Note: the PDK is modified. The flow below ran on IHP SG13G2 with a modified .lib file, in which the cells' delays, pin capacitances and power were randomly rescaled. The results are therefore not those of the original IHP SG13G2. The other PDK files (.lef, .gds, wire RC) are unchanged.

<file path="config.mk">
export PLATFORM = ihp-sg13g2
export DESIGN_NAME = uart_stream_tx
export DESIGN_NICKNAME = d
export VERILOG_FILES = /design/src/rtl/uart_stream_tx.sv
export SDC_FILE = /design/constraint.sdc
export NUM_CORES = 1
export LEC_CHECK = 0
export ABC_CLOCK_PERIOD_IN_PS = 4200
export BUFFER_PORTS_ARGS = -buffer_cell sg13g2_buf_2
export CAP_MARGIN = 25
export CORE_UTILIZATION = 30
export CTS_CLUSTER_SIZE = 4
export DETAILED_ROUTE_END_ITERATION = 10
export GPL_TIMING_DRIVEN = 0
export LIB_FILES = /design/modified/sg13g2_stdcell_typ_1p20V_25C.lib
export RECOVER_POWER = 100
export SKIP_LAST_GASP = 1
export SLEW_MARGIN = 20
export SYNTH_ARGS = -nofsm -noshare
export SYNTH_HDL_FRONTEND = slang
export SYNTH_SLANG_ARGS = --single-unit
</file>
<file path="constraint.sdc">
create_clock -name clk -period 4.2 [get_ports clk]
set_input_delay 0.42 -clock clk [delete_from_list [all_inputs] [get_ports clk]]
set_output_delay 0.42 -clock clk [all_outputs]
set_load 0.005 [all_outputs]
</file>
<file path="src/rtl/uart_stream_tx.sv">
// uart_stream_tx: buffered UART transmitter.
// Bytes arrive on a valid/ready stream, are queued in a circular FIFO and are
// shifted out LSB first as 8N1 frames on o_uart_tx (idle high).
// Optional build macro UART_TX_PARITY_EN adds an even-parity bit (8E1 framing).
module uart_stream_tx #(
  parameter int unsigned CLK_DIV         = 868,
  parameter int unsigned FIFO_DEPTH_LOG2 = 4
) (
  input  logic                       rstn,
  input  logic                       clk,
  input  logic                       i_tvalid,
  output logic                       o_tready,
  input  logic [7:0]                 i_tdata,
  output logic                       o_uart_tx,
  output logic                       o_busy,
  output logic [FIFO_DEPTH_LOG2:0]   o_fifo_count
);

  localparam int unsigned AW    = FIFO_DEPTH_LOG2;
  localparam int unsigned DEPTH = 1 << AW;
  localparam int unsigned BW    = (CLK_DIV > 1) ? $clog2(CLK_DIV) : 1;

  localparam logic [BW-1:0] BAUD_LAST = BW'(CLK_DIV - 1);
  localparam logic [BW-1:0] BAUD_ONE  = BW'(1);
  localparam logic [AW:0]   PTR_ONE   = (AW + 1)'(1);

  typedef enum logic [2:0] {
    IDLE   = 3'd0,
    START  = 3'd1,
    DATA   = 3'd2,
    STOP   = 3'd3
`ifdef UART_TX_PARITY_EN
    ,
    PARITY = 3'd4
`endif
  } state_t;

  // FIFO storage and pointers (extra MSB is the wrap bit)
  logic [7:0]    mem [DEPTH];
  logic [AW:0]   wr_ptr;
  logic [AW:0]   rd_ptr;
  logic          full;
  logic          empty;
  logic          push;
  logic          pop;
  logic [7:0]    head;

  // Serialiser state
  state_t        state;
  logic [BW-1:0] baud_cnt;
  logic          baud_last;
  logic [2:0]    bit_cnt;
  logic [2:0]    next_bit;
  logic [7:0]    frame_byte;
  logic          tx;

  assign empty     = (wr_ptr == rd_ptr);
  assign full      = (wr_ptr[AW] != rd_ptr[AW]) && (wr_ptr[AW-1:0] == rd_ptr[AW-1:0]);
  assign push      = i_tvalid && !full;
  assign head      = mem[rd_ptr[AW-1:0]];
  assign baud_last = (baud_cnt == BAUD_LAST);
  assign next_bit  = bit_cnt + 3'd1;

  // Pop decision: start a frame from idle, or chain one directly at the end of STOP
  always_comb begin
    pop = 1'b0;
    if (!empty) begin
      case (state)
        IDLE:    pop = 1'b1;
        STOP:    pop = baud_last;
        default: pop = 1'b0;
      endcase
    end
  end

  // FIFO data write; storage needs no reset because emptiness comes from the pointers
  always_ff @(posedge clk) begin
    if (push) begin
      mem[wr_ptr[AW-1:0]] <= i_tdata;
    end
  end

  // FIFO pointers; push is gated by full before any same-cycle pop is considered
  always_ff @(posedge clk or negedge rstn) begin
    if (!rstn) begin
      wr_ptr <= '0;
      rd_ptr <= '0;
    end else begin
      if (push) begin
        wr_ptr <= wr_ptr + PTR_ONE;
      end
      if (pop) begin
        rd_ptr <= rd_ptr + PTR_ONE;
      end
    end
  end

  // Frame serialiser: every line level is held for exactly CLK_DIV cycles
  always_ff @(posedge clk or negedge rstn) begin
    if (!rstn) begin
      state      <= IDLE;
      baud_cnt   <= '0;
      bit_cnt    <= '0;
      frame_byte <= '0;
      tx         <= 1'b1;
    end else begin
      case (state)
        IDLE: begin
          tx       <= 1'b1;
          baud_cnt <= '0;
          bit_cnt  <= '0;
          if (pop) begin
            frame_byte <= head;
            tx         <= 1'b0;
            state      <= START;
          end
        end

        START: begin
          if (baud_last) begin
            baud_cnt <= '0;
            bit_cnt  <= '0;
            tx       <= frame_byte[0];
            state    <= DATA;
          end else begin
            baud_cnt <= baud_cnt + BAUD_ONE;
          end
        end

        DATA: begin
          if (baud_last) begin
            baud_cnt <= '0;
            if (bit_cnt == 3'd7) begin
`ifdef UART_TX_PARITY_EN
              tx    <= ^frame_byte;
              state <= PARITY;
`else
              tx    <= 1'b1;
              state <= STOP;
`endif
            end else begin
              bit_cnt <= next_bit;
              tx      <= frame_byte[next_bit];
            end
          end else begin
            baud_cnt <= baud_cnt + BAUD_ONE;
          end
        end

`ifdef UART_TX_PARITY_EN
        PARITY: begin
          if (baud_last) begin
            baud_cnt <= '0;
            tx       <= 1'b1;
            state    <= STOP;
          end else begin
            baud_cnt <= baud_cnt + BAUD_ONE;
          end
        end
`endif

        STOP: begin
          if (baud_last) begin
            baud_cnt <= '0;
            bit_cnt  <= '0;
            if (pop) begin
              frame_byte <= head;
              tx         <= 1'b0;
              state      <= START;
            end else begin
              tx    <= 1'b1;
              state <= IDLE;
            end
          end else begin
            baud_cnt <= baud_cnt + BAUD_ONE;
          end
        end

        default: begin
          tx       <= 1'b1;
          baud_cnt <= '0;
          bit_cnt  <= '0;
          state    <= IDLE;
        end
      endcase
    end
  end

  assign o_uart_tx    = tx;
  assign o_tready     = !full;
  assign o_fifo_count = wr_ptr - rd_ptr;
  assign o_busy       = (state != IDLE) || !empty;

endmodule
</file>
<file path="ihp-sg13g2_excerpts/config.mk">
# Some lines of ihp-sg13g2/config.mk
# The design's config.mk overrides what is set with ?=.
export DONT_USE_CELLS += \
sg13g2_lgcp_1 \
sg13g2_sighold \
sg13g2_slgcp_1 \
sg13g2_dfrbp_2
export IO_PLACER_V ?= Metal2
export IO_PLACER_H ?= Metal3
export MIN_ROUTING_LAYER    ?= Metal2
export MAX_ROUTING_LAYER    ?= Metal5
</file>
<file path="ihp-sg13g2_excerpts/tech.lef">
# Some lines of ihp-sg13g2/lef/sg13g2_tech.lef
LAYER Metal1
  TYPE ROUTING ;
  DIRECTION HORIZONTAL ;
  PITCH 0.42 ;
  WIDTH 0.16 ;
END Metal1
LAYER Metal2
  TYPE ROUTING ;
  DIRECTION VERTICAL ;
  PITCH 0.48 ;
  WIDTH 0.20 ;
END Metal2
LAYER Metal3
  TYPE ROUTING ;
  DIRECTION HORIZONTAL ;
  PITCH 0.42 ;
  WIDTH 0.20 ;
END Metal3
LAYER Metal4
  TYPE ROUTING ;
  DIRECTION VERTICAL ;
  PITCH 0.48 ;
  WIDTH 0.20 ;
END Metal4
LAYER Metal5
  TYPE ROUTING ;
  DIRECTION HORIZONTAL ;
  PITCH 0.42 ;
  WIDTH 0.20 ;
END Metal5
# Some lines of ihp-sg13g2/lef/sg13g2_stdcell.lef
SITE CoreSite
  CLASS CORE ;
  SIZE 0.48 BY 3.78 ;
END CoreSite
</file>
<file path="ihp-sg13g2_excerpts/setRC.tcl">
# Some lines of ihp-sg13g2/setRC.tcl
# kohm/um and pF/um, for estimates until the routed wires are extracted.
set_layer_rc -layer Metal2 -resistance 2.53519E-03 -capacitance 1.69121E-04
set_layer_rc -layer Metal3 -resistance 1.54329E-03 -capacitance 1.82832E-04
set_layer_rc -layer Metal4 -resistance 6.31424E-04 -capacitance 1.66454E-04
set_layer_rc -layer Metal5 -resistance 6.84051E-04 -capacitance 8.57431E-05
set_wire_rc -signal -resistance 2.07259E-03 -capacitance 1.73072E-04
set_wire_rc -clock -resistance 2.48603E-03 -capacitance 1.44812E-04
</file>
<file path="ihp-sg13g2_excerpts/modified/cells.lib">
/* modified .lib (not the original values) */
/* Excerpt of the modified library that the flow read. It holds, for a selection of cell families,
   the type with the most total area after synthesis of the first run. Some cells of the worst setup
   path after synthesis of the first run are included. Delay tables are given for some arcs of that
   path, cut to the rows and columns near its slews and loads. Where several tables fit an arc's
   edges, the slowest sets its delay; tables that set no delay on this path are left out. The other
   tables are samples, cut to their first index points. Everything else is left out. */
/* /design/modified/sg13g2_stdcell_typ_1p20V_25C.lib (modified) */
library (sg13g2_stdcell_typ_1p20V_25C) {
  delay_model : table_lookup;
  capacitive_load_unit (1,pf);
  leakage_power_unit : "1pW";
  time_unit : "1ns";
  voltage_unit : "1V";
  input_threshold_pct_fall : 50;
  input_threshold_pct_rise : 50;
  nom_voltage : 1.2;
  output_threshold_pct_fall : 50;
  output_threshold_pct_rise : 50;
  slew_lower_threshold_pct_fall : 20;
  slew_lower_threshold_pct_rise : 20;
  slew_upper_threshold_pct_fall : 80;
  slew_upper_threshold_pct_rise : 80;
  power_lut_template (POWER_7x7ds1) {
    variable_1 : input_transition_time;
    variable_2 : total_output_net_capacitance;
  }
  lu_table_template (TIMING_DELAY_7x7ds1) {
    variable_1 : input_net_transition;
    variable_2 : total_output_net_capacitance;
  }
  power_lut_template (passive_POWER_7x1ds1) {
    variable_1 : input_transition_time;
  }
  cell (sg13g2_a221oi_1) {
    area : 14.5152;
    pin (Y) {
      direction : "output";
      function : "!((A1*A2)+(B1*B2)+C1)";
      timing () {
        related_pin : "B2";
        timing_sense : negative_unate;
        timing_type : combinational;
        when : "(A1 * !A2 * B1 * !C1)";
        cell_rise (TIMING_DELAY_7x7ds1) {
          index_1 ("0.0186, 0.0966, 0.174");
          index_2 ("0.001, 0.0234");
          values ( \
            "0.0869422, 0.248589", \
            "0.110376, 0.273448", \
            "0.127566, 0.295116" \
          );
        }
      }
    }
    pin (A1) {
      direction : "input";
      capacitance : 0.0026699;
    }
    pin (A2) {
      direction : "input";
      capacitance : 0.00270222;
    }
    pin (B1) {
      direction : "input";
      capacitance : 0.00263208;
    }
    pin (B2) {
      direction : "input";
      capacitance : 0.00271853;
    }
    pin (C1) {
      direction : "input";
      capacitance : 0.00257031;
    }
  }
  cell (sg13g2_a22oi_1) {
    area : 10.8486;
    cell_leakage_power : 180.525;
    pin (Y) {
      direction : "output";
      function : "!((A1*A2)+(B1*B2))";
    }
    pin (A1) {
      direction : "input";
      capacitance : 0.00279325;
    }
    pin (A2) {
      direction : "input";
      capacitance : 0.00278612;
    }
    pin (B1) {
      direction : "input";
      capacitance : 0.00273408;
    }
    pin (B2) {
      direction : "input";
      capacitance : 0.00271385;
    }
  }
  cell (sg13g2_and3_1) {
    area : 12.7008;
    cell_leakage_power : 99.7302;
    pin (X) {
      direction : "output";
      function : "(A*B*C)";
    }
    pin (A) {
      direction : "input";
      capacitance : 0.00251036;
    }
    pin (B) {
      direction : "input";
      capacitance : 0.00248927;
    }
    pin (C) {
      direction : "input";
      capacitance : 0.00249726;
    }
  }
  cell (sg13g2_and4_1) {
    area : 14.5152;
    pin (X) {
      direction : "output";
      function : "(A*B*C*D)";
      timing () {
        related_pin : "C";
        timing_sense : positive_unate;
        timing_type : combinational;
        cell_fall (TIMING_DELAY_7x7ds1) {
          index_1 ("0.0186, 0.0966, 0.174");
          index_2 ("0.001, 0.0234, 0.039");
          values ( \
            "0.0598493, 0.107911, 0.136779", \
            "0.0916112, 0.140304, 0.169278", \
            "0.113514, 0.163492, 0.192492" \
          );
        }
      }
    }
    pin (A) {
      direction : "input";
      capacitance : 0.00234607;
    }
    pin (B) {
      direction : "input";
      capacitance : 0.00247083;
    }
    pin (C) {
      direction : "input";
      capacitance : 0.00246628;
    }
    pin (D) {
      direction : "input";
      capacitance : 0.00247416;
    }
  }
  cell (sg13g2_buf_8) {
    area : 23.5872;
    cell_leakage_power : 623.421;
    pin (X) {
      direction : "output";
      function : "A";
      timing () {
        related_pin : "A";
        timing_sense : positive_unate;
        timing_type : combinational;
        cell_rise (TIMING_DELAY_7x7ds1) {
          index_1 ("0.0966, 0.174, 0.3294");
          index_2 ("0.001, 0.1872");
          values ( \
            "0.113351, 0.202911", \
            "0.143114, 0.23505", \
            "0.186151, 0.283487" \
          );
        }
      }
      internal_power () {
        related_pin : "A";
        rise_power (POWER_7x7ds1) {
          index_1 ("0.0186, 0.0966, 0.174");
          index_2 ("0.001, 0.1872, 0.312");
          values ( \
            "0.0450253, 0.0501748, 0.0504353", \
            "0.0441384, 0.0477016, 0.0489337", \
            "0.0446926, 0.0469558, 0.0472372" \
          );
        }
      }
    }
    pin (A) {
      direction : "input";
      capacitance : 0.00676697;
    }
  }
  cell (sg13g2_dfrbpq_1) {
    area : 48.9888;
    cell_leakage_power : 592.199;
    pin (Q) {
      direction : "output";
      function : "IQ";
      timing () {
        related_pin : "CLK";
        timing_sense : non_unate;
        timing_type : rising_edge;
        cell_fall (TIMING_DELAY_7x7ds1) {
          index_1 ("0.0186, 0.0966");
          index_2 ("0.001, 0.0234");
          values ( \
            "0.214456, 0.290674", \
            "0.266733, 0.343126" \
          );
        }
      }
    }
    pin (CLK) {
      direction : "input";
      capacitance : 0.00238192;
      internal_power () {
        rise_power (passive_POWER_7x1ds1) {
          index_1 ("0.0186, 0.0966, 0.174");
          values ( \
            "0.017233, 0.0166304, 0.0166716" \
          );
        }
      }
    }
    pin (D) {
      direction : "input";
      capacitance : 0.00122087;
    }
    pin (RESET_B) {
      direction : "input";
      capacitance : 0.00437453;
    }
    ff (IQ,IQN) {
      clear : "RESET_B'";
      clocked_on : "CLK";
      next_state : "D";
    }
  }
  cell (sg13g2_inv_1) {
    area : 5.4432;
    cell_leakage_power : 39.692;
    pin (Y) {
      direction : "output";
      function : "!(A)";
      timing () {
        related_pin : "A";
        timing_sense : negative_unate;
        timing_type : combinational;
        cell_rise (TIMING_DELAY_7x7ds1) {
          index_1 ("0.0186, 0.0966, 0.174");
          index_2 ("0.001, 0.0234, 0.039");
          values ( \
            "0.0170687, 0.0704644, 0.106354", \
            "0.0330617, 0.105725, 0.143044", \
            "0.0410512, 0.133655, 0.175327" \
          );
        }
      }
    }
    pin (A) {
      direction : "input";
      capacitance : 0.00226529;
    }
  }
  cell (sg13g2_mux2_1) {
    area : 18.144;
    cell_leakage_power : 275.9;
    pin (X) {
      direction : "output";
      function : "(!S*A0)+(S*A1)";
      timing () {
        related_pin : "A0";
        timing_sense : positive_unate;
        timing_type : combinational;
        cell_rise (TIMING_DELAY_7x7ds1) {
          index_1 ("0.0186, 0.0966, 0.174");
          index_2 ("0.001, 0.0234, 0.039");
          values ( \
            "0.0660981, 0.125182, 0.16232", \
            "0.0958103, 0.155173, 0.192392", \
            "0.116029, 0.176139, 0.213477" \
          );
        }
      }
      internal_power () {
        related_pin : "S";
        rise_power (POWER_7x7ds1) {
          index_1 ("0.0186, 0.0966, 0.174");
          index_2 ("0.001, 0.0234");
          values ( \
            "0.0115275, 0.0120109", \
            "0.0114115, 0.0118703", \
            "0.0113719, 0.0117408" \
          );
        }
      }
    }
    pin (A0) {
      direction : "input";
      capacitance : 0.00241908;
    }
    pin (A1) {
      direction : "input";
      capacitance : 0.00250961;
    }
    pin (S) {
      direction : "input";
      capacitance : 0.00439377;
    }
  }
  cell (sg13g2_nand2_1) {
    area : 7.2576;
    cell_leakage_power : 49.5598;
    pin (Y) {
      direction : "output";
      function : "!(A*B)";
    }
    pin (A) {
      direction : "input";
      capacitance : 0.00222217;
    }
    pin (B) {
      direction : "input";
      capacitance : 0.00229315;
    }
  }
  cell (sg13g2_nand4_1) {
    area : 10.8864;
    pin (Y) {
      direction : "output";
      function : "!(A*B*C*D)";
      timing () {
        related_pin : "C";
        timing_sense : negative_unate;
        timing_type : combinational;
        cell_fall (TIMING_DELAY_7x7ds1) {
          index_1 ("0.0186, 0.0966");
          index_2 ("0.001, 0.0234, 0.039");
          values ( \
            "0.0918601, 0.298252, 0.44036", \
            "0.121614, 0.333038, 0.47563" \
          );
        }
      }
    }
    pin (A) {
      direction : "input";
      capacitance : 0.00221069;
    }
    pin (B) {
      direction : "input";
      capacitance : 0.00231796;
    }
    pin (C) {
      direction : "input";
      capacitance : 0.00233238;
    }
    pin (D) {
      direction : "input";
      capacitance : 0.00230949;
    }
  }
  cell (sg13g2_nor2_1) {
    area : 7.2576;
    cell_leakage_power : 67.9973;
    pin (Y) {
      direction : "output";
      function : "!(A+B)";
      timing () {
        related_pin : "A";
        timing_sense : negative_unate;
        timing_type : combinational;
        cell_rise (TIMING_DELAY_7x7ds1) {
          index_1 ("0.0186, 0.0966");
          index_2 ("0.001, 0.0234");
          values ( \
            "0.0486596, 0.200584", \
            "0.0761083, 0.236686" \
          );
        }
      }
    }
    pin (A) {
      direction : "input";
      capacitance : 0.00261498;
    }
    pin (B) {
      direction : "input";
      capacitance : 0.00251039;
    }
  }
  cell (sg13g2_o21ai_1) {
    area : 9.072;
    cell_leakage_power : 111.443;
    pin (Y) {
      direction : "output";
      function : "!((A1+A2)*B1)";
      timing () {
        related_pin : "A1";
        timing_sense : negative_unate;
        timing_type : combinational;
        cell_rise (TIMING_DELAY_7x7ds1) {
          index_1 ("0.0186, 0.0966, 0.174");
          index_2 ("0.001, 0.0234");
          values ( \
            "0.0648363, 0.216918", \
            "0.0924879, 0.248351", \
            "0.110467, 0.275252" \
          );
        }
      }
    }
    pin (A1) {
      direction : "input";
      capacitance : 0.00360756;
    }
    pin (A2) {
      direction : "input";
      capacitance : 0.00357444;
    }
    pin (B1) {
      direction : "input";
      capacitance : 0.0034343;
    }
  }
  cell (sg13g2_or2_1) {
    area : 9.072;
    cell_leakage_power : 103.406;
    pin (X) {
      direction : "output";
      function : "(A+B)";
      timing () {
        related_pin : "A";
        timing_sense : positive_unate;
        timing_type : combinational;
        cell_rise (TIMING_DELAY_7x7ds1) {
          index_1 ("0.0186, 0.0966");
          index_2 ("0.001, 0.0234, 0.039");
          values ( \
            "0.054112, 0.117447, 0.159143", \
            "0.0897892, 0.153627, 0.195373" \
          );
        }
      }
    }
    pin (A) {
      direction : "input";
      capacitance : 0.00182687;
    }
    pin (B) {
      direction : "input";
      capacitance : 0.00169987;
    }
  }
  cell (sg13g2_tiehi) {
    area : 7.2576;
    cell_leakage_power : 39.4849;
    pin (L_HI) {
      direction : "output";
      function : "1";
    }
  }
  cell (sg13g2_xnor2_1) {
    area : 14.5152;
    cell_leakage_power : 188.924;
    pin (Y) {
      direction : "output";
      function : "!(A^B)";
      timing () {
        related_pin : "B";
        timing_sense : positive_unate;
        timing_type : combinational;
        when : "A";
        cell_fall (TIMING_DELAY_7x7ds1) {
          index_1 ("0.0186, 0.0966, 0.174");
          index_2 ("0.001, 0.0234");
          values ( \
            "0.105032, 0.238257", \
            "0.151779, 0.288527", \
            "0.182132, 0.320569" \
          );
        }
      }
    }
    pin (A) {
      direction : "input";
      capacitance : 0.00556557;
    }
    pin (B) {
      direction : "input";
      capacitance : 0.00503743;
    }
  }
}
</file>
The following results are with the modified .lib, not the original.
# Word-level counts from Yosys, hierarchy flattened
# Memories as Yosys holds them, arrays and structs flattened.
# Cells that the tools add are included.
# op_classes
reduce_logical	14
add_sub_neg	5
n_eq_ne	15
order_cmp	1
muxes	28
# op_table
operator	n
$mux 3	8
$mux 10	2
$mux 8	2
$pmux 8 s2	1
$ne 2x2->1 const B	6
$pmux 3 s4	1
$add 10x1->10 const B	1
$add 5x1->5 const B	2
$eq 10x10->1 const B	1
$mux 1	10
$eq 3x2->1 const B	2
$pmux 3 s2	1
$reduce_and 3->1	2
$eq 5x5->1	1
$reduce_and 5->1	1
$sub 5x5->5	1
$eq 4x4->1	1
$lt 3x4->1 const B	1
$pmux 1 s4	1
$add 3x1->3 const B	1
$bmux 1 s3	1
$eq 3x1->1 const B	1
$eq 3x3->1 const B	1
$logic_not 3->1	1
11 further kinds	13
# totals
mem_bits_rw	128
n_memories	1
inputBits	11
ff_bits	35
# mem_list
memory	words	width	rd	rd_clocked_by_memory_dff	wr	line_no	rtl
mem	16	8	1	0	1	39	logic [7:0] mem [DEPTH];

# Longest topological paths before layout
# Gate-level depths: netlist of the first run.
# depth
word_depth	6
mapped_depth	9

# Least setup slack after synthesis of the first run
# Ideal clock, no wire load.
# synth_path
path_type	flip-flop to flip-flop
start	register wr_ptr[1]
end	register rd_ptr[4]
setup_ns	0.181
n_path_buf	3
t_required_ns	4.019
slack_ns	2.764
stages_incl_launch_ff	9
arrival_time_ns	1.256
cell_sequence	dfrbpq_1 > buf_16 > xnor2_1 > and4_1 > buf_8 > a221oi_1 > buf_8 > nand4_1 > xnor2_1
# synth_via
elab_chain_cells	2
# synth_rtl
element	line_no	rtl
from (decl)	40	logic [AW:0] wr_ptr;
from (signal assigned)	90	wr_ptr <= wr_ptr + PTR_ONE;
$eq 5x5->1	57	assign empty = (wr_ptr == rd_ptr);
$mux 1	67	if (!empty) begin
to (signal assigned)	93	rd_ptr <= rd_ptr + PTR_ONE;
to (decl)	41	logic [AW:0] rd_ptr;
# Every way passes these cells.
# A chain may end at the register's enable or synchronous reset.

# Worst setup path in the final report of the first run
# layout_path
start	register rd_ptr[0]
end	register frame_byte[0]
# layout_via
elab_chain_cells	5
elab_cells_between_ends	6
cone_classes	eq/ne: 1; mux: 4; memory: 1
# layout_rtl
element	line_no	rtl
branches (longest 2 deep; another with $mem_v2 16x8)	n/a	
$mux 8 *	112, 166	
$mux 8	163	if (baud_last) begin
$pmux 8 s2 *	107	case (state)
to (signal assigned)	104	frame_byte <= '0;
to (signal assigned)	113	frame_byte <= head;
to (signal assigned)	167	frame_byte <= head;
to (decl)	54	logic [7:0] frame_byte;
# Mark *: on every way between the ends. The select of a mux whose other input is x is not followed.

# The excerpt's cells in the synthesized netlist of the first run
# synth_cell_usage
lib_cell	n	area_um2
dfrbpq_1	162	7936.2
mux2_1	136	2467.6
buf_8	14	330.2
xnor2_1	19	275.8
a22oi_1	18	195.3
nor2_1	23	166.9
nand2_1	21	152.4
inv_1	12	65.3
nand4_1	5	54.4
o21ai_1	6	54.4
and3_1	4	50.8
and4_1	2	29.0
a221oi_1	1	14.5
or2_1	1	9.1
tiehi	1	7.3
other types (15)	155	2478.5
all cells	580	14287.7

# Cell delays on the worst setup path before layout of the first run
# Ideal clock, no wire load.
# synth_launch
path_type	flip-flop to flip-flop
launch_clk_at_ns	0.0000
# synth_path_arcs
lib_cell	pins	edge_in_out	input_transition_ns	fanout	load_pF	cell_delay_ns	out_arrival_ns
dfrbpq_1	CLK->Q	rise->fall	0.0000	1	0.0132	0.2436	0.2436
buf_16	A->X	fall->fall	0.0689	8	0.0218	0.1098	0.3535
xnor2_1	B->Y	fall->fall	0.0264	2	0.0074	0.1481	0.5016
and4_1	C->X	fall->fall	0.0944	1	0.0066	0.1030	0.6046
buf_8	A->X	fall->fall	0.0294	8	0.0252	0.0929	0.6974
a221oi_1	B2->Y	fall->rise	0.0307	1	0.0069	0.1331	0.8305
buf_8	A->X	rise->rise	0.1255	5	0.0164	0.1320	0.9625
nand4_1	C->Y	rise->fall	0.0326	1	0.0050	0.1344	1.0968
xnor2_1	B->Y	fall->fall	0.1114	1	0.0012	0.1590	1.2558
# synth_capture
arrival_time_ns	1.2558
t_required_ns	4.0195
slack_ns	2.7636

The following results are with the modified .lib, not the original.
==> impl_summary.log, run 1 <==
[metrics] number of cells on the worst reg-to-reg path: 9
[metrics] total congestion overflow: 0
[metrics] largest buffer count on any clock path: 3
[metrics] post-place instance area: 15520 um2
[metrics] sequential fraction of the synthesis area: 55.55%
[metrics] pin count of the biggest net entering global routing: 17
[metrics] top library cells by usage in the layout, fill and taps aside: dfrbpq_1, mux2_1, tiehi, buf_1, buf_8
[metrics] most frequent cell on the critical path: buf_1
[metrics] Max Cap Violations: 0
[metrics] n_taps: 0
[metrics] setup repair after global routing missed its margin: false
[metrics] WP buf/inv: 5
[metrics] detailed-route via count: 4860
[metrics] Crit. Startpoint: rd_ptr[0]
[metrics] most common cell after layout, fill and taps aside: dfrbpq_1
[metrics] Final Hold Vio Count: 0
[metrics] Metal2 wire length: 13570 um
[metrics] Initial Utilization: 30.43%
[metrics] placed cell count: 747
[metrics] number of DRC violations after detailed routing: 0
[metrics] cell-by-cell listing of the critical path: buf_1 -> buf_1 -> buf_1 -> buf_1 -> buf_1 -> mux4_1 -> a22oi_1 -> nand2_1 -> mux2_1
[metrics] syn avg cell area: 24.64 um2
[metrics] Sum Neg Setup Slack: 0 ns
[metrics] maximum operating frequency: 364.9 MHz
[metrics] vias in the first global route: 5167
[metrics] total power divided by cell area: 453.8 nW/um2
[metrics] top cell type's share of synthesized area: 55.55%
[metrics] Gates resized, CTS repair: 0
[metrics] Data arrival, critical path: 3.01 ns
[metrics] kind of critical path: flop to flop
[metrics] Final Non-Filler Cells: 798
[metrics] total count of max-transition violations in the final report: 0
[metrics] Post-CTS Setup Inserts: 0
[metrics] Warnings, synthesis: 1
[metrics] number of antenna violations at the first check in global routing: 0
[metrics] slack of the worst reg-to-reg path: 1.46 ns
[metrics] Core Rows: 57
[metrics] cell at the slowest stage of the critical path: buf_1
[metrics] number of top-level design ports: 19
[metrics] total core area: 46950 um2
[metrics] final core utilization: 35.62%
[metrics] worst hold slack across all endpoints: 0.2604 ns
[metrics] pin slew with the least headroom to its limit: 0.5881 ns
[metrics] required time worst endpoint: 4.47 ns
[metrics] clock slew at reported path FFs: 0.03 ns
[metrics] number of instances in the synthesized netlist: 580
[metrics] top cell type by total area after synthesis: dfrbpq_1
[metrics] relative max-transition margin: 76.55%
[metrics] FF-to-FF Start: rd_ptr[0]
[metrics] CP max stage delay: 0.53 ns
[metrics] wire length of the first global-routing pass: 39000 um
[metrics] number of DRC markers after the initial detailed-route iteration: 227
[metrics] Period Utilization, post-route: 65.26%
[metrics] register bit total from synthesis: 162
[metrics] Critical Path Fanout Max: 8
[metrics] fin area: 16730 um2
[metrics] final setup violating endpoints: 0
[metrics] clock latency of the later-clocked register in the worst-skew pair: 0.43 ns
[metrics] distinct cell type count after synthesis: 30
[metrics] terminus of the critical flop-to-flop path: frame_byte[0]
[metrics] number of nets with antenna violations after routing: 0
[metrics] layout overhead on the synthesized area: 17.07%
[metrics] global-route total usage across every layer: 5.497%
[metrics] number of clock sinks: 162
[metrics] synth top area cells: dfrbpq_1, mux2_1, mux4_1
[metrics] Post-Synthesis Cell Area: 14290 um2
[metrics] startpoint class of the critical path: flop
[metrics] die height: 253.2 um
[metrics] Post-DP HPWL: 17730 um
[metrics] number of inserted diodes: 0
[metrics] CTS Hold Bufs: 0
[metrics] CTS H-Tree Depth: 5
[metrics] average routed wire per standard cell: 32.79 um
[metrics] Initial DRT Pass Iterations: 4
[metrics] Clock Skews: 0.006461 ns
[metrics] class of the most critical hold timing path: input port to asynchronous set/reset pin
[metrics] number of nets at the end of the flow: 809
[metrics] Metal3 Wirelength: 12000 um
[metrics] violations in the final reports: max-fanout violations
[metrics] CTS tree: done
[metrics] clock root buffer master: buf_8
[metrics] result of the run: finished with violations
[metrics] die width: 253.2 um
[metrics] via density per instance: 6.090
[metrics] CTS Buf Count: 49
[metrics] dominant delay contributor by cell family on the critical path: buffers and inverters
[metrics] routability-driven placement congestion ratio: 0.4509
[metrics] WL Metal4: 592 um
[metrics] kind of capture point of the worst setup path: flop
[metrics] pins over their fanout limit: 1
[metrics] share of post-route cells with drive strength above 1: 7.143%
[metrics] leakage power: 1.437 uW
[metrics] DIE AREA: 64130 um2
[metrics] maximum resistive drop on vdd: 5479 uV
[metrics] Buffers on Ports: 10
[metrics] final critical path time including I/O delays and setup: 2.741 ns
[metrics] routed wire length: 26160 um
==> cell type report <==
cell class                 instances  area (um2)
buffer                            63       533.4
clock buffer                      49        1504
clock inverter                     2       10.89
fill                            2882       30230
inverter                          12       65.32
multi-input combinational        342        5454
sequential                       162        7936
tie                              128       929.0
timing repair buffer              40       293.9
==> synth_stat cells <==
| library cell | number |
|---|---|
| nand4_1 | 5 |
| buf_4 | 9 |
| a21oi_1 | 18 |
| or2_1 | 1 |
| a21o_1 | 3 |
| a21oi_2 | 2 |
| o21ai_1 | 6 |
| and3_1 | 4 |
| a221oi_1 | 1 |
| nor3_1 | 3 |
| nand2b_1 | 6 |
| nand3_1 | 13 |
| nor2_2 | 1 |
| buf_8 | 14 |
| nand2_1 | 21 |
| xnor2_1 | 19 |
| nor2b_1 | 12 |
| buf_1 | 27 |
| buf_2 | 12 |
| mux4_1 | 33 |
| and2_1 | 5 |
| mux2_1 | 136 |
| inv_1 | 12 |
| nor2_1 | 23 |
| buf_16 | 1 |
| and4_1 | 2 |
| xor2_1 | 10 |
| a22oi_1 | 18 |
| dfrbpq_1 | 162 |
| tiehi | 1 |
==> registers in the layout (all words and copies together) (netlist names) <==
register and cells:
frame_byte 8, o_uart_tx 1, mem 128, bit_cnt 3, wr_ptr 5, rd_ptr 5
baud_cnt 10, state 2
==> cells by family (layout without fill, tap and decap cells) <==
family                    after synthesis  after routing  share of synthesized area [%]
muxes                                 169            169                          26.07
DFF                                   162            162                          55.55
and+or+nand+nor                        96             96                          5.791
buffers and inverters                  75            166                          6.134
AOI/OAI and AO/OA                      48             48                          3.462
xor gates and xnor gates               29             29                          2.946
other                                   1            128                        0.05080
==> metrics by stage <==
step,setup slack (ns),power [uW]
after floorplan,2.764,5598
after global placement,2.375,5821
after detailed placement,1.577,5851
after CTS,1.557,7671
after global routing,1.227,7807
final,1.459,7591
==> worst max path at each step <==
stage | to | slack, ns | cells after the start
after CTS | frame_byte[0] | 1.56 | 9
final | frame_byte[0] | 1.46 | 9
after global routing | mem[4][2] | 1.23 | 10
after detailed placement | frame_byte[0] | 1.58 | 9
after global placement | frame_byte[0] | 2.37 | 7
after floorplan | rd_ptr[4] | 2.76 | 8
==> metal layers <==
layer | part of all wire, % | GRT usage, % | vias up
Metal1 | - | - | 2532
Metal2 | 52 | 13.14 | 2281
Metal3 | 46 | 9.057 | 47
Metal4 | 2.3 | 0.2228 | 0
Metal5 | 0 | 0 | -
==> power breakdown <==
part / total (uW) / switching [uW] / internal, uW
clock: 1830 / 454 / 1380
sequential: 4730 / 182 / 4540
combinational: 1030 / 304 / 728
Note: power is estimated with default switching activity, not from simulation.
==> inputs of run 2 (changes only) <==
Settings changed: ABC_AREA set to 1, ABC_CLOCK_PERIOD_IN_PS 4200 to 2390.
Clock period 4.2 ns to 2.39 ns, I/O delays scaled along.
The following results are with the modified .lib, not the original.
==> impl_summary.log, run 2 <==
[metrics] result of the run: finished with violations (unchanged)
[metrics] violations in the final reports: max-fanout violations (unchanged)
[metrics] class of the most critical hold timing path: input port to flop (was input port to asynchronous set/reset pin)
[metrics] most common cell after layout, fill and taps aside: dfrbpq_1 (unchanged)
[metrics] post-placement worst setup slack: 0.3405 ns (was 1.577 ns)
[metrics] Buffers on Ports: 17 (was 10)
[metrics] average routed wire per standard cell: 29.68 um (was 32.79 um)
[metrics] CP max stage delay: 0.30 ns (was 0.53 ns)
[metrics] Critical Path Fanout Max: 8 (unchanged)
[metrics] number of nets with antenna violations after routing: 0 (unchanged)
[metrics] leakage power: 1.462 uW (was 1.437 uW)
[metrics] routed wire length: 34640 um (was 26160 um)
[metrics] Core Rows: 58 (was 57)
[metrics] Period Utilization, post-route: 90.61% (was 65.26%)
[metrics] Post-DP HPWL: 26800 um (was 17730 um)
[metrics] die height: 258.0 um (was 253.2 um)
[metrics] top cell type by total area after synthesis: dfrbpq_1 (unchanged)
[metrics] pin slew with the least headroom to its limit: 0.4539 ns (was 0.5881 ns)
[metrics] total power divided by cell area: 870.4 nW/um2 (was 453.8 nW/um2)
[metrics] wire length of the first global-routing pass: 51470 um (was 39000 um)
[metrics] clock slew at reported path FFs: 0.03 ns (about the same)
[metrics] number of inserted diodes: 0 (unchanged)
[metrics] dominant delay contributor by cell family on the critical path: buffers and inverters (unchanged)
[metrics] maximum resistive drop on vdd: 10380 uV (was 5479 uV)
[metrics] startpoint class of the critical path: flop (unchanged)
[metrics] CTS tree: done (unchanged)
[metrics] total congestion overflow: 0 (unchanged)
[metrics] number of DRC violations after detailed routing: 0 (unchanged)
[metrics] net switching fraction of the power: 19.93% (was 12.39%)
[metrics] n_taps: 0 (unchanged)
[metrics] Max Cap Violations: 0 (unchanged)
[metrics] global-route total usage across every layer: 6.953% (was 5.497%)
[metrics] Final Hold Vio Count: 0 (unchanged)
[metrics] die width: 258.0 um (was 253.2 um)
[metrics] distinct cell type count after synthesis: 35 (was 30)
[metrics] pin count of the biggest net entering global routing: 17 (unchanged)
[metrics] cell with the most instances after synthesis: dfrbpq_1 (unchanged)
[metrics] clock latency of the later-clocked register in the worst-skew pair: 0.42 ns (was 0.43 ns)
[metrics] Worst Setup Slack, final: 0.2244 ns (was 1.459 ns)
[metrics] setup repair after global routing missed its margin: false (unchanged)
[metrics] layout overhead on the synthesized area: 18.09% (was 17.07%)
[metrics] detailed-route via count: 7084 (was 4860)
[metrics] Initial Utilization: 30.61% (was 30.43%)
[metrics] sequential fraction of the synthesis area: 53.22% (was 55.55%)
[metrics] Reg power frac: 55.6% (was 62.3%)
[metrics] CTS H-Tree Depth: 5 (unchanged)
[metrics] relative max-transition margin: 81.90% (was 76.55%)
[metrics] number of nets at the end of the flow: 1178 (was 809)
[metrics] Post-Synthesis Cell Area: 14910 um2 (was 14290 um2)
[metrics] Clk pwr share: 21.0% (was 24.1%)
[metrics] Sum Neg Setup Slack: 0 ns (unchanged)
[metrics] share of post-route cells with drive strength above 1: 12.34% (was 7.143%)
[metrics] synth top area cells: dfrbpq_1, a21oi_1, o21ai_1 (was dfrbpq_1, mux2_1, mux4_1)
[metrics] Initial DRT Pass Iterations: 5 (was 4)
[metrics] most used flip-flop cell after synthesis: dfrbpq_1 (unchanged)
[metrics] top library cells by usage in the layout, fill and taps aside: dfrbpq_1, nand2_1, a21oi_1, tiehi, o21ai_1 (was dfrbpq_1, mux2_1, tiehi, buf_1, buf_8)
[metrics] Data arrival, critical path: 2.39 ns (was 3.01 ns)
[metrics] clock root buffer master: buf_8 (unchanged)
[metrics] number of DRC markers after the initial detailed-route iteration: 497 (was 227)
[metrics] most numerous cell types in the synthesized netlist: dfrbpq_1, nand2_1, a21oi_1 (was dfrbpq_1, mux2_1, mux4_1)
[metrics] internal power: 12270 uW (was 6649 uW)
[metrics] routability-driven placement congestion ratio: 0.4777 (was 0.4509)
[metrics] CTS Buf Count: 49 (unchanged)
[metrics] Post-CTS Setup Inserts: 0 (unchanged)
[metrics] fraction of power consumed by combinational cells: 23.4% (was 13.6%)
[metrics] number of instances in the synthesized netlist: 914 (was 580)
[metrics] kind of critical path: flop to flop (unchanged)
[metrics] number of top-level design ports: 19 (unchanged)
[metrics] maximum operating frequency: 461.8 MHz (was 364.9 MHz)
[metrics] largest buffer count on any clock path: 3 (unchanged)
[metrics] pins over their fanout limit: 1 (unchanged)
[metrics] via density per instance: 6.070 (was 6.090)
[metrics] Clock Skews: 0.007376 ns (was 0.006461 ns)
[metrics] final setup violating endpoints: 0 (unchanged)
[metrics] cell at the slowest stage of the critical path: dfrbpq_1 (was buf_1)
[metrics] Warnings, synthesis: 1 (unchanged)
[metrics] top cell type's share of synthesized area: 53.22% (was 55.55%)
[metrics] required time worst endpoint: 2.61 ns (was 4.47 ns)
[metrics] number of antenna violations at the first check in global routing: 0 (unchanged)
[metrics] number of clock sinks: 162 (unchanged)
[metrics] final critical path time including I/O delays and setup: 2.166 ns (was 2.741 ns)
[metrics] total core area: 48720 um2 (was 46950 um2)
[metrics] DIE AREA: 66540 um2 (was 64130 um2)
[metrics] total count of max-transition violations in the final report: 0 (unchanged)
[metrics] kind of capture point of the worst setup path: flop (unchanged)
[metrics] syn avg cell area: 16.32 um2 (was 24.64 um2)
[metrics] Net Sw Power: 3055 uW (was 940.4 uW)
[metrics] register bit total from synthesis: 162 (unchanged)
[metrics] WP buf/inv: 5 (unchanged)
[metrics] number of flip-flops under the largest register name: 128 (unchanged)
[metrics] cell-by-cell listing of the critical path: buf_16 -> buf_1 -> nand2_1 -> and2_2 -> nand2_2 -> nor2_1 -> a21oi_2 -> nand2_1 -> inv_2 -> nand2_2 -> buf_4 -> buf_1 -> o21ai_1 (was buf_1 -> buf_1 -> buf_1 -> buf_1 -> buf_1 -> mux4_1 -> a22oi_1 -> nand2_1 -> mux2_1)
[metrics] vias in the first global route: 7030 (was 5167)
==> run 2: cell types whose count changed after synthesis, moves of 12 or more <==
cell / delta
mux4_1: -33
xnor2_1: -12
nand2_1: +115
a21oi_1: +107
inv_1: +68
o21ai_1: +115
nand3_1: +23
nand2_2: +23
a21oi_2: +32
mux2_1: -135
nor2_1: +24
==> run 2: repair_timing <==
action | 4_1_cts | 5_1_grt
gates resized for setup | 0 | 0
endpoints found under the hold margin | 1 | 0
endpoints found under the setup margin | 0 | 0
hold buffers | 1 | 0
==> run 2: worst reg2reg max path, stage delays in order (launching register included) <==
cell and delay [ns]:
dfrbpq_1 0.30, buf_16 0.13, buf_1 0.22, nand2_1 0.14
and2_2 0.10, nand2_2 0.04, nor2_1 0.08, a21oi_2 0.12
nand2_1 0.09, inv_2 0.08, nand2_2 0.15, buf_4 0.16
buf_1 0.20, o21ai_1 0.15
==> run 2: cells by family (layout without fill, tap and decap cells) <==
| group | count (synthesis) | count (layout) | share of synthesized area [%] |
|---|---|---|---|
| compound gates | 304 | 304 | 20.08 |
| flops | 162 | 162 | 53.22 |
| buf+inv | 155 | 281 | 10.01 |
| mux | 1 | 1 | 0.1217 |
| simple gates | 282 | 282 | 15.64 |
| xor+xnor | 9 | 9 | 0.8761 |
| other cells | 1 | 128 | 0.04867 |
==> run 2: path summary, 6_finish.rpt <==
kind / from / end / slack [ns] / cells past startpoint
max: rd_ptr[3] / mem[10][1] / 0.22 / 13
min: i_tdata[1] / mem[12][1] / 0.03 / 3
max reg2reg: rd_ptr[3] / mem[10][1] / 0.22 / 13
min reg2reg: mem[1][0] / mem[1][0] / 0.34 / 2
max in group asynchronous: rstn / baud_cnt[1] / 1.56 / 4
min in group asynchronous: rstn / rd_ptr[0] / 0.48 / 3
==> run 2: area by class of cell <==
cell class	count	area, um2
Clock inverter	2	10.89
Multi-Input combinational cell	596	5378
Buffer	64	747.5
Tie cell	128	929.0
Fill cell	3116	31110
Timing Repair Buffer	75	575.2
Inverter	91	529.8
Sequential cell	162	7936
Clock buffer	49	1504
==> run 2: metrics by stage <==
stage                     total power (uW)  cells  utilization, %  hold slack (ns)  cell area (um2)
final                                15330   1167           36.14          0.03158            17610
after global routing                 15870   1167           36.14         0.001617            17610
after CTS                            15460   1167           36.81         0.009451            17930
after detailed placement             12250   1115           33.66           0.3365            16400
after global placement               12020   1058           32.81           0.3349            15990
after floorplan                      11020   1041               -           0.3215            15830
==> run 2: routing by layer <==
| layer | track usage (%) | routed length, um | vias to the layer above |
|---|---|---|---|
| Metal5 | 0 | 118 | - |
| Metal4 | 0.4552 | 2111 | 8 |
| Metal1 | - | - | 3555 |
| Metal2 | 16.42 | 16660 | 3282 |
| Metal3 | 11.43 | 15750 | 239 |
==> run 2: power groups by stage <==
stage | combinational [uW] | clock (uW) | sequential, uW
floorplan | 2570 | 0 | 8440
global placement | 3480 | 0 | 8550
detailed placement | 3670 | 0 | 8570
CTS | 3700 | 3240 | 8520
global route | 3910 | 3370 | 8600
finish | 3590 | 3220 | 8520
==> inputs of run 3 (changes only) <==
Settings changed: ABC_AREA 1 to not set, CAP_MARGIN 25 to not set.
The following results are with the modified .lib, not the original.
==> impl_summary.log, run 3 (same netlist as run 1, synthesis figures left out) <==
[metrics] number of antenna violations at the first check in global routing: 0 (unchanged)
[metrics] final core utilization: 35.77% (was 36.14%)
[metrics] Buffers on Ports: 10 (was 17)
[metrics] CTS Hold Bufs: 0 (was 1)
[metrics] number of flip-flops under the largest register name: 128 (unchanged)
[metrics] share of post-route cells with drive strength above 1: 8.772% (was 12.34%)
[metrics] number of nets at the end of the flow: 809 (was 1178)
[metrics] final critical path time including I/O delays and setup: 2.215 ns (was 2.166 ns)
[metrics] startpoint class of the critical path: flop (unchanged)
[metrics] class of the most critical hold timing path: input port to asynchronous set/reset pin (was input port to flop)
[metrics] number of cells on the worst reg-to-reg path: 10 (was 13)
[metrics] top library cells by usage in the layout, fill and taps aside: dfrbpq_1, mux2_1, tiehi, buf_1, buf_8 (was dfrbpq_1, nand2_1, a21oi_1, tiehi, o21ai_1)
[metrics] WL Metal4: 427 um (was 2111 um)
[metrics] Metal3 Wirelength: 11970 um (was 15750 um)
[metrics] pin count of the biggest net entering global routing: 17 (unchanged)
[metrics] setup repair after global routing missed its margin: false (unchanged)
[metrics] layout overhead on the synthesized area: 17.55% (was 18.09%)
[metrics] pins over their fanout limit: 1 (unchanged)
[metrics] detailed-route via count: 4836 (was 7084)
[metrics] average routed wire per standard cell: 32.80 um (was 29.68 um)
[metrics] clock root buffer master: buf_8 (unchanged)
[metrics] total power after layout: 13360 uW (was 15330 uW)
[metrics] Final Hold Vio Count: 0 (unchanged)
[metrics] CTS Buf Count: 49 (unchanged)
[metrics] result of the run: finished with violations (unchanged)
[metrics] Post-DP HPWL: 17730 um (was 26800 um)
[metrics] wire length of the first global-routing pass: 39020 um (was 51470 um)
[metrics] vias in the first global route: 5169 (was 7030)
[metrics] Initial DRT Pass Iterations: 4 (was 5)
[metrics] number of clock sinks: 162 (unchanged)
[metrics] Data arrival, critical path: 2.41 ns (was 2.39 ns)
[metrics] Initial Utilization: 30.43% (was 30.61%)
[metrics] total power divided by cell area: 795.4 nW/um2 (was 870.4 nW/um2)
[metrics] maximum operating frequency: 451.4 MHz (was 461.8 MHz)
[metrics] clock latency of the later-clocked register in the worst-skew pair: 0.43 ns (was 0.42 ns)
[metrics] Metal2 wire length: 13760 um (was 16660 um)
[metrics] fin area: 16800 um2 (was 17610 um2)
[metrics] Post-CTS Setup Inserts: 0 (unchanged)
[metrics] total congestion overflow: 0 (unchanged)
[metrics] uppermost layer routed: Metal5 (unchanged)
[metrics] number of inserted diodes: 0 (unchanged)
[metrics] kind of critical path: flop to flop (unchanged)
[metrics] Period Utilization, post-route: 92.69% (was 90.61%)
[metrics] required time worst endpoint: 2.58 ns (was 2.61 ns)
[metrics] Max Cap Violations: 0 (unchanged)
[metrics] kind of capture point of the worst setup path: flop (unchanged)
[metrics] routability-driven placement congestion ratio: 0.4509 (was 0.4777)
[metrics] routed wire length: 26170 um (was 34640 um)
[metrics] CTS tree: done (unchanged)
[metrics] worst hold slack across all endpoints: 0.08055 ns (was 0.03158 ns)
[metrics] number of DRC markers after the initial detailed-route iteration: 233 (was 497)
[metrics] post-place instance area: 15520 um2 (was 16400 um2)
[metrics] slack of the worst reg-to-reg path: 0.17 ns (was 0.22 ns)
[metrics] Clock Skews: 0.006168 ns (was 0.007376 ns)
[metrics] number of DRC violations after detailed routing: 0 (unchanged)
[metrics] CTS H-Tree Depth: 5 (unchanged)
[metrics] violations in the final reports: max-fanout violations (unchanged)
[metrics] terminus of the critical flop-to-flop path: rd_ptr[0] (was mem[10][1])
[metrics] DIE AREA: 64130 um2 (was 66540 um2)
[metrics] total core area: 46950 um2 (was 48720 um2)
[metrics] number of top-level design ports: 19 (unchanged)
[metrics] pin slew with the least headroom to its limit: 0.5816 ns (was 0.4539 ns)
[metrics] via density per instance: 6.060 (was 6.070)
[metrics] die height: 253.2 um (was 258.0 um)
[metrics] number of nets with antenna violations after routing: 0 (unchanged)
[metrics] Critical Path Fanout Max: 8 (unchanged)
[metrics] clock slew at reported path FFs: 0.03 ns (about the same)
[metrics] die width: 253.2 um (was 258.0 um)
[metrics] largest buffer count on any clock path: 3 (unchanged)
[metrics] Core Rows: 57 (was 58)
[metrics] leakage power: 1.437 uW (was 1.462 uW)
[metrics] FF-to-FF Start: baud_cnt[0] (was rd_ptr[3])
[metrics] relative max-transition margin: 76.80% (was 81.90%)
[metrics] most common cell after layout, fill and taps aside: dfrbpq_1 (unchanged)
[metrics] n_taps: 0 (unchanged)
[metrics] total count of max-transition violations in the final report: 0 (unchanged)
[metrics] Sum Neg Setup Slack: 0 ns (unchanged)
[metrics] final setup violating endpoints: 0 (unchanged)
[metrics] maximum resistive drop on vdd: 8815 uV (was 10380 uV)
[metrics] global-route total usage across every layer: 5.498% (was 6.953%)
## run 3: cell count changes in the layout (fill, tap and decap cells not counted), moves of 27 or more
cell,change
mux4_1,+33
nand2_1,-116
nor2_1,-27
a21oi_1,-117
inv_1,-70
mux2_1,+135
o21ai_1,-115
## run 3: repair_timing
action / in CTS / in global routing
endpoints found under the setup margin: 5 / 0
resized for setup: 2 / 0
endpoints found under the hold margin: 0 / 0
## run 3: layout make-up
cell class | instances | area [um2]
timing repair buffer | 40 | 301.2
sequential | 162 | 7936
fill | 2875 | 30160
clock buffer | 49 | 1504
multi-input combinational | 342 | 5454
clock inverter | 2 | 10.89
inverter | 12 | 65.32
tie | 128 | 929.0
buffer | 63 | 595.1
## run 3: per-stage QoR
stage / worst slack [ns] / instances
2_1_floorplan: 0.9536 / 707
3_3_place_gp: 0.5646 / 717
3_5_place_dp: -0.2329 / 747
4_1_cts: 0.1655 / 798
5_1_grt: 0.0002844 / 798
6_report: 0.1746 / 798
## run 3: worst max-delay path, cell delays in order, from the launching register on
cell           delay (ns)
dfrbpq_1             0.23
buf_1                0.14
and4_1               0.13
nand4_1              0.12
dlygate4sd2_1        0.30
buf_1                0.16
a221oi_1             0.14
buf_1                0.17
buf_8                0.13
buf_1                0.22
xor2_1               0.24
## run 3: where the power goes
group	switching, uW	total [uW]	internal (uW)
Sequential	319	8300	7980
Clock	797	3220	2420
Combinational	537	1840	1300
Total	1650	13400	11700
## run 3: how the worst max path moves through the flow
stage / startpoint / end / slack, ns / depth (start not counted)
floorplan: wr_ptr[1] / rd_ptr[4] / 0.95 / 8
global placement: rd_ptr[1] / frame_byte[0] / 0.56 / 7
detailed placement: rd_ptr[0] / frame_byte[0] / -0.23 / 9
CTS: rd_ptr[1] / o_fifo_count[4] / 0.17 / 9
global route: rd_ptr[1] / o_fifo_count[3] / 0.0003 / 8
finish: baud_cnt[0] / rd_ptr[0] / 0.17 / 10
## run 3: routing by layer
| metal | up-vias | global-route usage, % |
|---|---|---|
| Metal4 | 3 | 0.1553 |
| Metal5 | - | 0 |
| Metal2 | 2258 | 13.20 |
| Metal3 | 42 | 9.062 |
| Metal1 | 2533 | - |
